--- src/rtl/alu_ctrl_pkg.sv ---
// alu_ctrl_pkg
// Shared types and constants for the ALU sequencer.
//   state_t : sequencer FSM states
//   op_t    : operation select (MUL / ADD16)
//   ALU_W   : width of the shared adder ALU
package alu_ctrl_pkg;

  typedef enum logic [2:0] {IDLE, MUL_RUN, ADD_LO, ADD_HI, DONE} state_t;

  typedef enum logic {OP_MUL = 1'b0, OP_ADD16 = 1'b1} op_t;

  localparam int ALU_W = 8;

endpackage

--- src/rtl/alu_seq_ctrl.sv ---
// alu_seq_ctrl
// Multi-cycle sequencer that drives an external WIDTH-bit adder ALU to run
// either an unsigned WIDTHxWIDTH shift-add multiply or a 2*WIDTH-bit add
// built as a two-limb carry chain.
//
// Ports:
//   clk, rst_n          clock (rising edge), synchronous active-low reset
//   start, op           request (accepted only when ready) and op select
//   op_a, op_b          2*WIDTH-bit operands, latched on accept
//   ready               high while idle
//   done                one-cycle pulse when result/carry become valid
//   result, carry       registered outcome, held until the next done
//   alu_a/alu_b/alu_cin registered drive into the external ALU
//   alu_sum/alu_cout    combinational answer from the external ALU
//
// All outputs are registers. The ALU drive for a cycle is prepared on the
// edge that enters that cycle's state, so the ALU answer is available in the
// same cycle and is consumed on the edge that leaves it.
module alu_seq_ctrl
  import alu_ctrl_pkg::*;
#(
  parameter int WIDTH    = ALU_W,
  parameter int MUL_ITER = WIDTH
) (
  input  logic               clk,
  input  logic               rst_n,
  input  logic               start,
  input  logic               op,
  input  logic [2*WIDTH-1:0] op_a,
  input  logic [2*WIDTH-1:0] op_b,
  output logic               ready,
  output logic               done,
  output logic [2*WIDTH-1:0] result,
  output logic               carry,
  output logic [WIDTH-1:0]   alu_a,
  output logic [WIDTH-1:0]   alu_b,
  output logic               alu_cin,
  input  logic [WIDTH-1:0]   alu_sum,
  input  logic               alu_cout
);

  localparam int CNT_W = $clog2(MUL_ITER) + 1;
  localparam logic [CNT_W-1:0] CNT_LAST = CNT_W'(MUL_ITER - 1);
  localparam logic [WIDTH-1:0] ZERO_W   = {WIDTH{1'b0}};

  state_t               state_r, state_s;
  logic [WIDTH-1:0]     m_r, m_s;          // multiplicand
  logic [WIDTH-1:0]     q_r, q_s;          // multiplier / low product bits
  logic [WIDTH-1:0]     acc_r, acc_s;      // partial-product high half
  logic [CNT_W-1:0]     cnt_r, cnt_s;
  logic [WIDTH-1:0]     a_hi_r, a_hi_s;    // upper limbs for ADD16
  logic [WIDTH-1:0]     b_hi_r, b_hi_s;
  logic [WIDTH-1:0]     lo_r, lo_s;        // low limb of the ADD16 sum
  logic [2*WIDTH-1:0]   result_r, result_s;
  logic                 carry_r, carry_s;
  logic                 done_r, done_s;
  logic                 ready_r, ready_s;
  logic [WIDTH-1:0]     alu_a_r, alu_a_s;
  logic [WIDTH-1:0]     alu_b_r, alu_b_s;
  logic                 alu_cin_r, alu_cin_s;

  assign ready   = ready_r;
  assign done    = done_r;
  assign result  = result_r;
  assign carry   = carry_r;
  assign alu_a   = alu_a_r;
  assign alu_b   = alu_b_r;
  assign alu_cin = alu_cin_r;

  // State and datapath registers with synchronous reset.
  always_ff @(posedge clk) begin
    if (!rst_n) begin
      state_r   <= IDLE;
      m_r       <= ZERO_W;
      q_r       <= ZERO_W;
      acc_r     <= ZERO_W;
      cnt_r     <= {CNT_W{1'b0}};
      a_hi_r    <= ZERO_W;
      b_hi_r    <= ZERO_W;
      lo_r      <= ZERO_W;
      result_r  <= {2*WIDTH{1'b0}};
      carry_r   <= 1'b0;
      done_r    <= 1'b0;
      ready_r   <= 1'b1;
      alu_a_r   <= ZERO_W;
      alu_b_r   <= ZERO_W;
      alu_cin_r <= 1'b0;
    end else begin
      state_r   <= state_s;
      m_r       <= m_s;
      q_r       <= q_s;
      acc_r     <= acc_s;
      cnt_r     <= cnt_s;
      a_hi_r    <= a_hi_s;
      b_hi_r    <= b_hi_s;
      lo_r      <= lo_s;
      result_r  <= result_s;
      carry_r   <= carry_s;
      done_r    <= done_s;
      ready_r   <= ready_s;
      alu_a_r   <= alu_a_s;
      alu_b_r   <= alu_b_s;
      alu_cin_r <= alu_cin_s;
    end
  end

  // Next-state, datapath update and next-cycle ALU drive.
  always_comb begin
    state_s   = state_r;
    m_s       = m_r;
    q_s       = q_r;
    acc_s     = acc_r;
    cnt_s     = cnt_r;
    a_hi_s    = a_hi_r;
    b_hi_s    = b_hi_r;
    lo_s      = lo_r;
    result_s  = result_r;
    carry_s   = carry_r;
    done_s    = 1'b0;
    alu_a_s   = ZERO_W;
    alu_b_s   = ZERO_W;
    alu_cin_s = 1'b0;

    case (state_r)
      IDLE: begin
        if (start) begin
          if (op_t'(op) == OP_MUL) begin
            m_s     = op_a[WIDTH-1:0];
            q_s     = op_b[WIDTH-1:0];
            acc_s   = ZERO_W;
            cnt_s   = {CNT_W{1'b0}};
            state_s = MUL_RUN;
            // First iteration: ACC is zero, addend gated by multiplier LSB.
            alu_a_s = ZERO_W;
            alu_b_s = op_b[0] ? op_a[WIDTH-1:0] : ZERO_W;
          end else begin
            a_hi_s  = op_a[2*WIDTH-1:WIDTH];
            b_hi_s  = op_b[2*WIDTH-1:WIDTH];
            state_s = ADD_LO;
            alu_a_s = op_a[WIDTH-1:0];
            alu_b_s = op_b[WIDTH-1:0];
          end
        end else begin
          state_s = IDLE;
        end
      end

      MUL_RUN: begin
        // The 9-bit ALU answer shifts right across {ACC,Q}.
        acc_s = {alu_cout, alu_sum[WIDTH-1:1]};
        q_s   = {alu_sum[0], q_r[WIDTH-1:1]};
        cnt_s = cnt_r + {{(CNT_W-1){1'b0}}, 1'b1};
        if (cnt_r == CNT_LAST) begin
          state_s  = DONE;
          result_s = {acc_s, q_s};
          carry_s  = 1'b0;
          done_s   = 1'b1;
        end else begin
          alu_a_s = acc_s;
          alu_b_s = q_s[0] ? m_r : ZERO_W;
        end
      end

      ADD_LO: begin
        lo_s      = alu_sum;
        state_s   = ADD_HI;
        alu_a_s   = a_hi_r;
        alu_b_s   = b_hi_r;
        // The registered carry-in doubles as the inter-limb carry.
        alu_cin_s = alu_cout;
      end

      ADD_HI: begin
        result_s = {alu_sum, lo_r};
        carry_s  = alu_cout;
        done_s   = 1'b1;
        state_s  = DONE;
      end

      DONE: begin
        state_s = IDLE;
      end

      default: begin
        state_s = IDLE;
      end
    endcase

    ready_s = (state_s == IDLE);
  end

endmodule

--- config.mk ---
export PLATFORM = ihp-sg13g2
export DESIGN_NAME = alu_seq_ctrl
export DESIGN_NICKNAME = d
export VERILOG_FILES = /design/src/rtl/alu_ctrl_pkg.sv /design/src/rtl/alu_seq_ctrl.sv
export SDC_FILE = /design/constraint.sdc
export NUM_CORES = 1
export LEC_CHECK = 0
export BUFFER_PORTS_ARGS = -buffer_cell sg13g2_buf_4
export CAP_MARGIN = 20
export CORE_ASPECT_RATIO = 0.6
export CORE_MARGIN = 24
export CORE_UTILIZATION = 35
export DETAILED_ROUTE_END_ITERATION = 16
export PLACE_DENSITY = 0.63
export SLEW_MARGIN = 20
export SYNTH_ARGS = -nofsm -noshare
export SYNTH_HDL_FRONTEND = slang
export SYNTH_SLANG_ARGS = --single-unit
--- constraint.sdc ---
create_clock -name clk -period 2.73 [get_ports clk]
set_input_delay 0.1365 -clock clk [delete_from_list [all_inputs] [get_ports clk]]
set_output_delay 0.1365 -clock clk [all_outputs]
set_load 0.05 [all_outputs]
==> flow_summary.yaml, run 1 <==
power:
  leakagePower_uw: 0.715
  p_comb_frac: 0.095
  power_density_mw_per_mm2: 339
  swShare: 0.191
  p_clk_frac: 0.388
  sequentialPowerShare: 0.517
  p_switching_uw: 643
  ir_drop_mv: 6.30
  p_int_uw: 2730
critical_path:
  cp.required_ps: 2910
  cp.arrival_ps: 1790
  cp_slowest_cell: "nor3_2"
  crit_top_cell: "buf_1"
  cp_slowest_stage_delay_ps: 310
  crit_chain: "or2_1 > nor3_2 > buf_1 > buf_1 > mux2_1 > and2_1"
  path_class: "register to register"
  cp_max_fo: 8
  worstSetupEndpointType: "register"
  start_kind: "register"
clocking:
  path_clk_slew_ps: 30
  cts_tree: "built"
  clockRootBuffer: "buf_8"
  cts_buffer_depth: 2
  numCtsBuffers: 17
  htreeDepth: 4
  clock_latency_ps: 300
  clock_sinks: 82
sta:
  fmax_ghz: 0.624
  rsz0062_at_grt: "no"
  setup_tns_ps: 0
  drv_slew: 0
  final.setup.worst_slack_ps: 1130
  final.min_clock_period_ps: 1600
  tightestPinTransition_ps: 351
  hold_violations: 0
  fin_skew_ps: 4.94
  slew_headroom: 0.860
  finalSetupViolCount: 0
  drv_fanout: 1
  period_share: 0.587
placement:
  dp_hpwl_mm: 14.5
  gp_congestion: 0.536
  preCtsSetupSlack_ps: 1150
  port_buffers: 80
status:
  outcome: "finished, violations left"
  violations: "max-fanout violations"
final_layout:
  fill_cells: 1207
  n_antenna_cell: 0
  layout_common_cells: "dfrbpq_1, tiehi, buf_4"
  final_layout_size_suffix_gt1_frac: 0.162
  syn2layout_area_growth_pct: 35.5
  nNetsFinal: 675
global_routing:
  grt_pass1_vias: 3912
  antenna_found_initial: 0
  grt_pass1_wl_mm: 27.3
  grt_use_metal4: 0
  grt_use_metal2: 0.139
  grt-ovfl-total: 0
  grt_max_degree: 17
  grt_usage: 0.0650
  global_route.usage.metal3: 0.122
  grt-busiest-layer: "Metal2"
floorplan:
  die_area_mm2: 0.0377
  start_util: 0.359
  die_h_um: 160
  nWellTaps: 0
  rows: 29
  placeableCoreArea_mm2: 0.0205
  die_x_um: 235
  io_pins: 81
worst_hold_path:
  min_path_type: "input pin to register"
route:
  vias: 3633
  vias_per_cell: 5.66
  drcViolationCount: 0
  detail-route-antenna-nets: 0
  routed_wirelength_mm: 18.0
  first_pass_iters: 4
  drt_iter0_drc: 185
  wl_per_cell_um: 28.0
synthesis:
  seq_area_frac_synth: 0.546
  synth_warnings: 1
  synthesis.area_per_instance_um2: 16.7
  netlist_area_mm2: 0.00736
  synth_cells: 440
  synth.distinct_cells: 28
  ys_seq_elements: 82
  synthFlopType: "dfrbpq_1"
run:
  cap_violations: 0
cell usage after synthesis, types with 2 or more instances:
| cell | n | area (µm²) |
|---|---|---|
| nor2_1 | 4 | 29.0 |
| nand2b_1 | 5 | 45.4 |
| nand3_1 | 22 | 200 |
| a21oi_1 | 75 | 680 |
| inv_1 | 13 | 70.8 |
| nor2_2 | 3 | 32.7 |
| nor4_1 | 2 | 21.8 |
| buf_1 | 24 | 174 |
| mux2_1 | 16 | 290 |
| o21ai_1 | 43 | 390 |
| nor2b_1 | 2 | 18.1 |
| nor3_1 | 21 | 191 |
| and2_1 | 25 | 227 |
| buf_8 | 3 | 70.8 |
| nand4_1 | 14 | 152 |
| a22oi_1 | 8 | 86.8 |
| buf_2 | 9 | 81.6 |
| nand2_1 | 55 | 399 |
| and3_1 | 2 | 25.4 |
| dfrbpq_1 | 82 | 4020 |
| nor3_2 | 2 | 32.7 |
| or2_1 | 4 | 36.3 |
cells by family (layout without fill, tap and decap cells):
kind of cell	Yosys count	after routing	synth area share
AO/OA/AOI/OAI	126	126	0.157
XOR/XNOR	1	1	0.00197
buffers and inverters	49	170	0.0540
flip-flops	82	82	0.546
multiplexers	16	16	0.0395
other	1	82	0.000986
AND/OR/NAND/NOR	165	165	0.200
flip-flops by register name, indices dropped and copies added, names as in the netlist, 3 cells and up:
| name | cells |
|---|---|
| cnt_r | 4 |
| b_hi_r | 8 |
| lo_r | 8 |
| m_r | 8 |
| q_r | 7 |
| a_hi_r | 8 |
| alu_a | 8 |
| alu_b | 8 |
| state_r | 3 |
| result | 16 |
path summary, 6_finish.rpt:
check / start / end / slack [ps] / cells past startpoint
worst max-delay path: state_r[0]$_SDFF_PN0_ / a_hi_r[7]$_SDFFE_PN0P_ / 1130 / 6
worst min register to register: result[15]$_SDFFE_PN0P_ / result[15]$_SDFFE_PN0P_ / 290 / 2
worst max register to register: state_r[0]$_SDFF_PN0_ / a_hi_r[7]$_SDFFE_PN0P_ / 1130 / 6
worst min-delay path: alu_sum[0] / lo_r[0]$_SDFFE_PN0P_ / 30 / 3
power groups by stage:
stage	combinational [µW]	sequential, µW	clock, µW
6_report	319	1750	1310
5_1_grt	349	1750	1380
4_1_cts	315	1750	1330
3_5_place_dp	313	1760	0
3_3_place_gp	309	1760	0
2_1_floorplan	156	1790	0
repair_timing:
| item | in CTS | in global routing |
|---|---|---|
| hold buffers | 1 | 2 |
| hold endpoints to repair | 1 | 2 |
| gates resized for setup | 0 | 0 |
| setup endpoints to repair | 0 | 0 |
| setup buffers | 0 | 0 |
worst max-delay path: cells and delay by family (launching register included):
| kind | cells | cell delay, ps |
|---|---|---|
| muxes | 1 | 210 |
| DFF | 1 | 240 |
| and+or+nand+nor | 3 | 590 |
| buffers and inverters | 2 | 460 |
cell type report:
type | count | area [µm²] | share of cell area
Sequential cell | 82 | 4020 | 0.403
Timing Repair Buffer | 126 | 1520 | 0.153
Clock inverter | 14 | 76.2 | 0.00765
Clock buffer | 17 | 749 | 0.0752
Tie cell | 82 | 595 | 0.0597
Multi-Input combinational cell | 308 | 2940 | 0.295
Inverter | 13 | 70.8 | 0.00710
through the flow:
step	util	instance area (µm²)	hold WS, ps	cells	total power, µW
4_1_cts	0.485	9930	1.81	640	3390
6_report	0.487	9970	26.8	642	3380
5_1_grt	0.487	9970	2.85	642	3480
3_3_place_gp	0.444	9090	284	608	2070
2_1_floorplan	-	7950	218	521	1940
3_5_place_dp	0.444	9090	286	608	2070
metal layers:
layer,vias up,wire length [µm]
Metal1,1910,-
Metal2,1605,8080
Metal3,109,9370
Metal4,9,457
Metal5,-,65
Power figures use the tool's default switching activity.
==> run 2: changes to the inputs <==
- ABC_AREA: default -> 1
- PLACE_DENSITY: 0.63 -> 0.65
- clock period: 2.73 -> 1.4 ns (I/O delays scaled with it)
==> flow_summary.yaml, run 2 <==
placement:
  port_buffers: 80
  dp_hpwl_mm: 13.5
  gp_congestion: 0.531
  dpl.cell_count: 630
synthesis:
  ys_seq_elements: 82
  synth_cells: 449
  seq_area_frac_synth: 0.552
  synth_warnings: 1
  synth_commonest_cells: "dfrbpq_1, a21oi_1, nand2_1"
  synthesis.area_per_instance_um2: 16.2
  synth.distinct_cells: 22
  synth_top_area_frac: 0.552
  netlist_area_mm2: 0.00728
  synthFlopType: "dfrbpq_1"
  synth.area.top_cells: "dfrbpq_1, a21oi_1, o21ai_1, nand2_1, nor2b_1"
  synth.most_common_cell: "dfrbpq_1"
  yosysTopAreaCell: "dfrbpq_1"
power:
  p_clk_frac: 0.382
  ir_drop_mv: 14.9
  p_int_uw: 5380
  sequentialPowerShare: 0.517
  leakagePower_uw: 0.653
  swShare: 0.187
  power_density_mw_per_mm2: 641
  p_comb_frac: 0.101
  p_switching_uw: 1240
route:
  routed_wirelength_mm: 16.9
  vias: 3542
  wl_metal4_um: 168
  drt_iter0_drc: 186
  metal2Wirelength_mm: 8.28
  drcViolationCount: 0
  vias_per_cell: 5.13
  first_pass_iters: 4
  wl_per_cell_um: 24.4
  detail-route-antenna-nets: 0
  dr_wl_metal3_mm: 8.43
global_routing:
  grt_pass1_vias: 3848
  grt_max_degree: 17
  grt-ovfl-total: 0
  grt_pass1_wl_mm: 26.3
  antenna_found_initial: 0
  grt_usage: 0.0621
sta:
  hold_violations: 0
  slew_headroom: 0.865
  tightestPinTransition_ps: 339
  final.min_clock_period_ps: 1290
  drv_fanout: 1
  period_share: 0.921
  finalSetupViolCount: 0
  setup_tns_ps: 0
  drv_slew: 0
  fin_skew_ps: 3.38
  rsz0062_at_grt: "no"
  fmax_ghz: 0.775
final_layout:
  final_cells: 691
  layout_common_cells: "dfrbpq_1, tiehi, buf_4"
  fill_cells: 1112
  syn2layout_area_growth_pct: 41.9
  final_layout_size_suffix_gt1_frac: 0.177
  nNetsFinal: 724
  n_antenna_cell: 0
  largest_register_ffs: 16
floorplan:
  die_h_um: 160
  nWellTaps: 0
  io_pins: 81
  rows: 28
  die_x_um: 234
  die_area_mm2: 0.0374
  placeableCoreArea_mm2: 0.0197
  start_util: 0.370
status:
  outcome: "finished, violations left"
  violations: "max-fanout violations"
run:
  cap_violations: 0
clocking:
  clock_latency_ps: 290
  clock_sinks: 82
  clockRootBuffer: "buf_8"
  cts_tree: "built"
  path_clk_slew_ps: 30
  htreeDepth: 4
  numCtsBuffers: 17
  cts_buffer_depth: 2
worst_hold_path:
  min_path_type: "input pin to register"
  holdPathEnd: "m_r[4]$_SDFFE_PN0P_"
  min_from: "op_a[4]"
  holdPathStages: 3
critical_path:
  r2r-start: "state_r[1]$_SDFF_PN0_"
  rr_endpoint: "alu_b[3]$_SDFF_PN0_"
  rrSetupSlack_ps: 110
  cp_max_fo: 8
  worstSetupEndpointType: "register"
  cp.required_ps: 1540
  start_kind: "register"
  cp.arrival_ps: 1430
  path_class: "register to register"
  worst-r2r-cell-count: 5
[run 2: cell count changes after synthesis, moves of 10 or more]
cell / change
nand3_1: -19
nor2_1: +20
o21ai_1: +10
nor2b_1: +28
and2_1: -25
buf_1: -10
inv_1: +28
nor3_1: -20
mux2_1: -16
[run 2: cell families after synthesis]
kind of cell | Yosys count | synth area share
flip-flops | 82 | 0.552
AND/OR/NAND/NOR | 145 | 0.173
other | 1 | 0.000997
buffers and inverters | 74 | 0.0870
AO/OA/AOI/OAI | 147 | 0.187
[run 2: power groups by stage]
stage	Sequential (µW)	Combinational, µW	Clock [µW]
final	3420	670	2530
after global routing	3430	737	2660
after CTS	3420	666	2570
after detailed placement	3450	608	0
after global placement	3450	599	0
after floorplan	3520	310	0
[run 2: worst max-delay path by stage]
stage / start / end / slack [ps] / depth (start not counted)
floorplan: state_r[0]$_SDFF_PN0_ / alu_b[4]$_SDFF_PN0_ / 460 / 6
global placement: state_r[2]$_SDFF_PN0_ / alu_b[3]$_SDFF_PN0_ / 150 / 7
detailed placement: state_r[2]$_SDFF_PN0_ / alu_b[2]$_SDFF_PN0_ / 120 / 7
CTS: state_r[2]$_SDFF_PN0_ / alu_b[3]$_SDFF_PN0_ / 100 / 7
global route: state_r[1]$_SDFF_PN0_ / alu_b[3]$_SDFF_PN0_ / 20 / 5
finish: state_r[1]$_SDFF_PN0_ / alu_b[3]$_SDFF_PN0_ / 110 / 5
[run 2: area by class of cell]
| class | count | area (µm²) | area share |
|---|---|---|---|
| sequential | 82 | 4020 | 0.389 |
| multi-input combinational | 292 | 2620 | 0.254 |
| timing repair buffer | 158 | 2000 | 0.194 |
| clock buffer | 17 | 749 | 0.0726 |
| tie | 82 | 595 | 0.0576 |
| inverter | 46 | 263 | 0.0255 |
| clock inverter | 14 | 76.2 | 0.00738 |
[run 2: per-stage QoR]
step | setup slack [ps] | hold WS (ps) | total power (µW) | util | area [µm²]
6_report | 110 | 16.7 | 6620 | 0.525 | 10300
5_1_grt | 18.5 | 32.8 | 6830 | 0.525 | 10300
4_1_cts | 95.7 | 2.09 | 6660 | 0.525 | 10300
3_5_place_dp | 121 | 236 | 4060 | 0.458 | 9010
3_3_place_gp | 150 | 236 | 4050 | 0.458 | 9000
2_1_floorplan | 457 | 169 | 3820 | - | 7870
[run 2: routing by layer]
metal   vias to the layer above  GRT usage  share of wire
Metal1                     1949          -              -
Metal2                     1556      0.137           0.49
Metal3                       37      0.113           0.50
Metal4                        0          0          0.010
Metal5                        -          0              0
[run 2: worst max-delay path: stages, from the launching register on]
cell and delay (ps):
dfrbpq_1 220, nor3_2 240, inv_2 100, nor3_2 310, nand2_1 110, a21oi_1 160
[run 2: timing repair]
action | 4_1_cts | 5_1_grt
endpoints found under the setup margin | 0 | 2
resized for setup | 0 | 1
hold buffers | 30 | 0
endpoints found under the hold margin | 37 | 0
setup buffers | 0 | 0
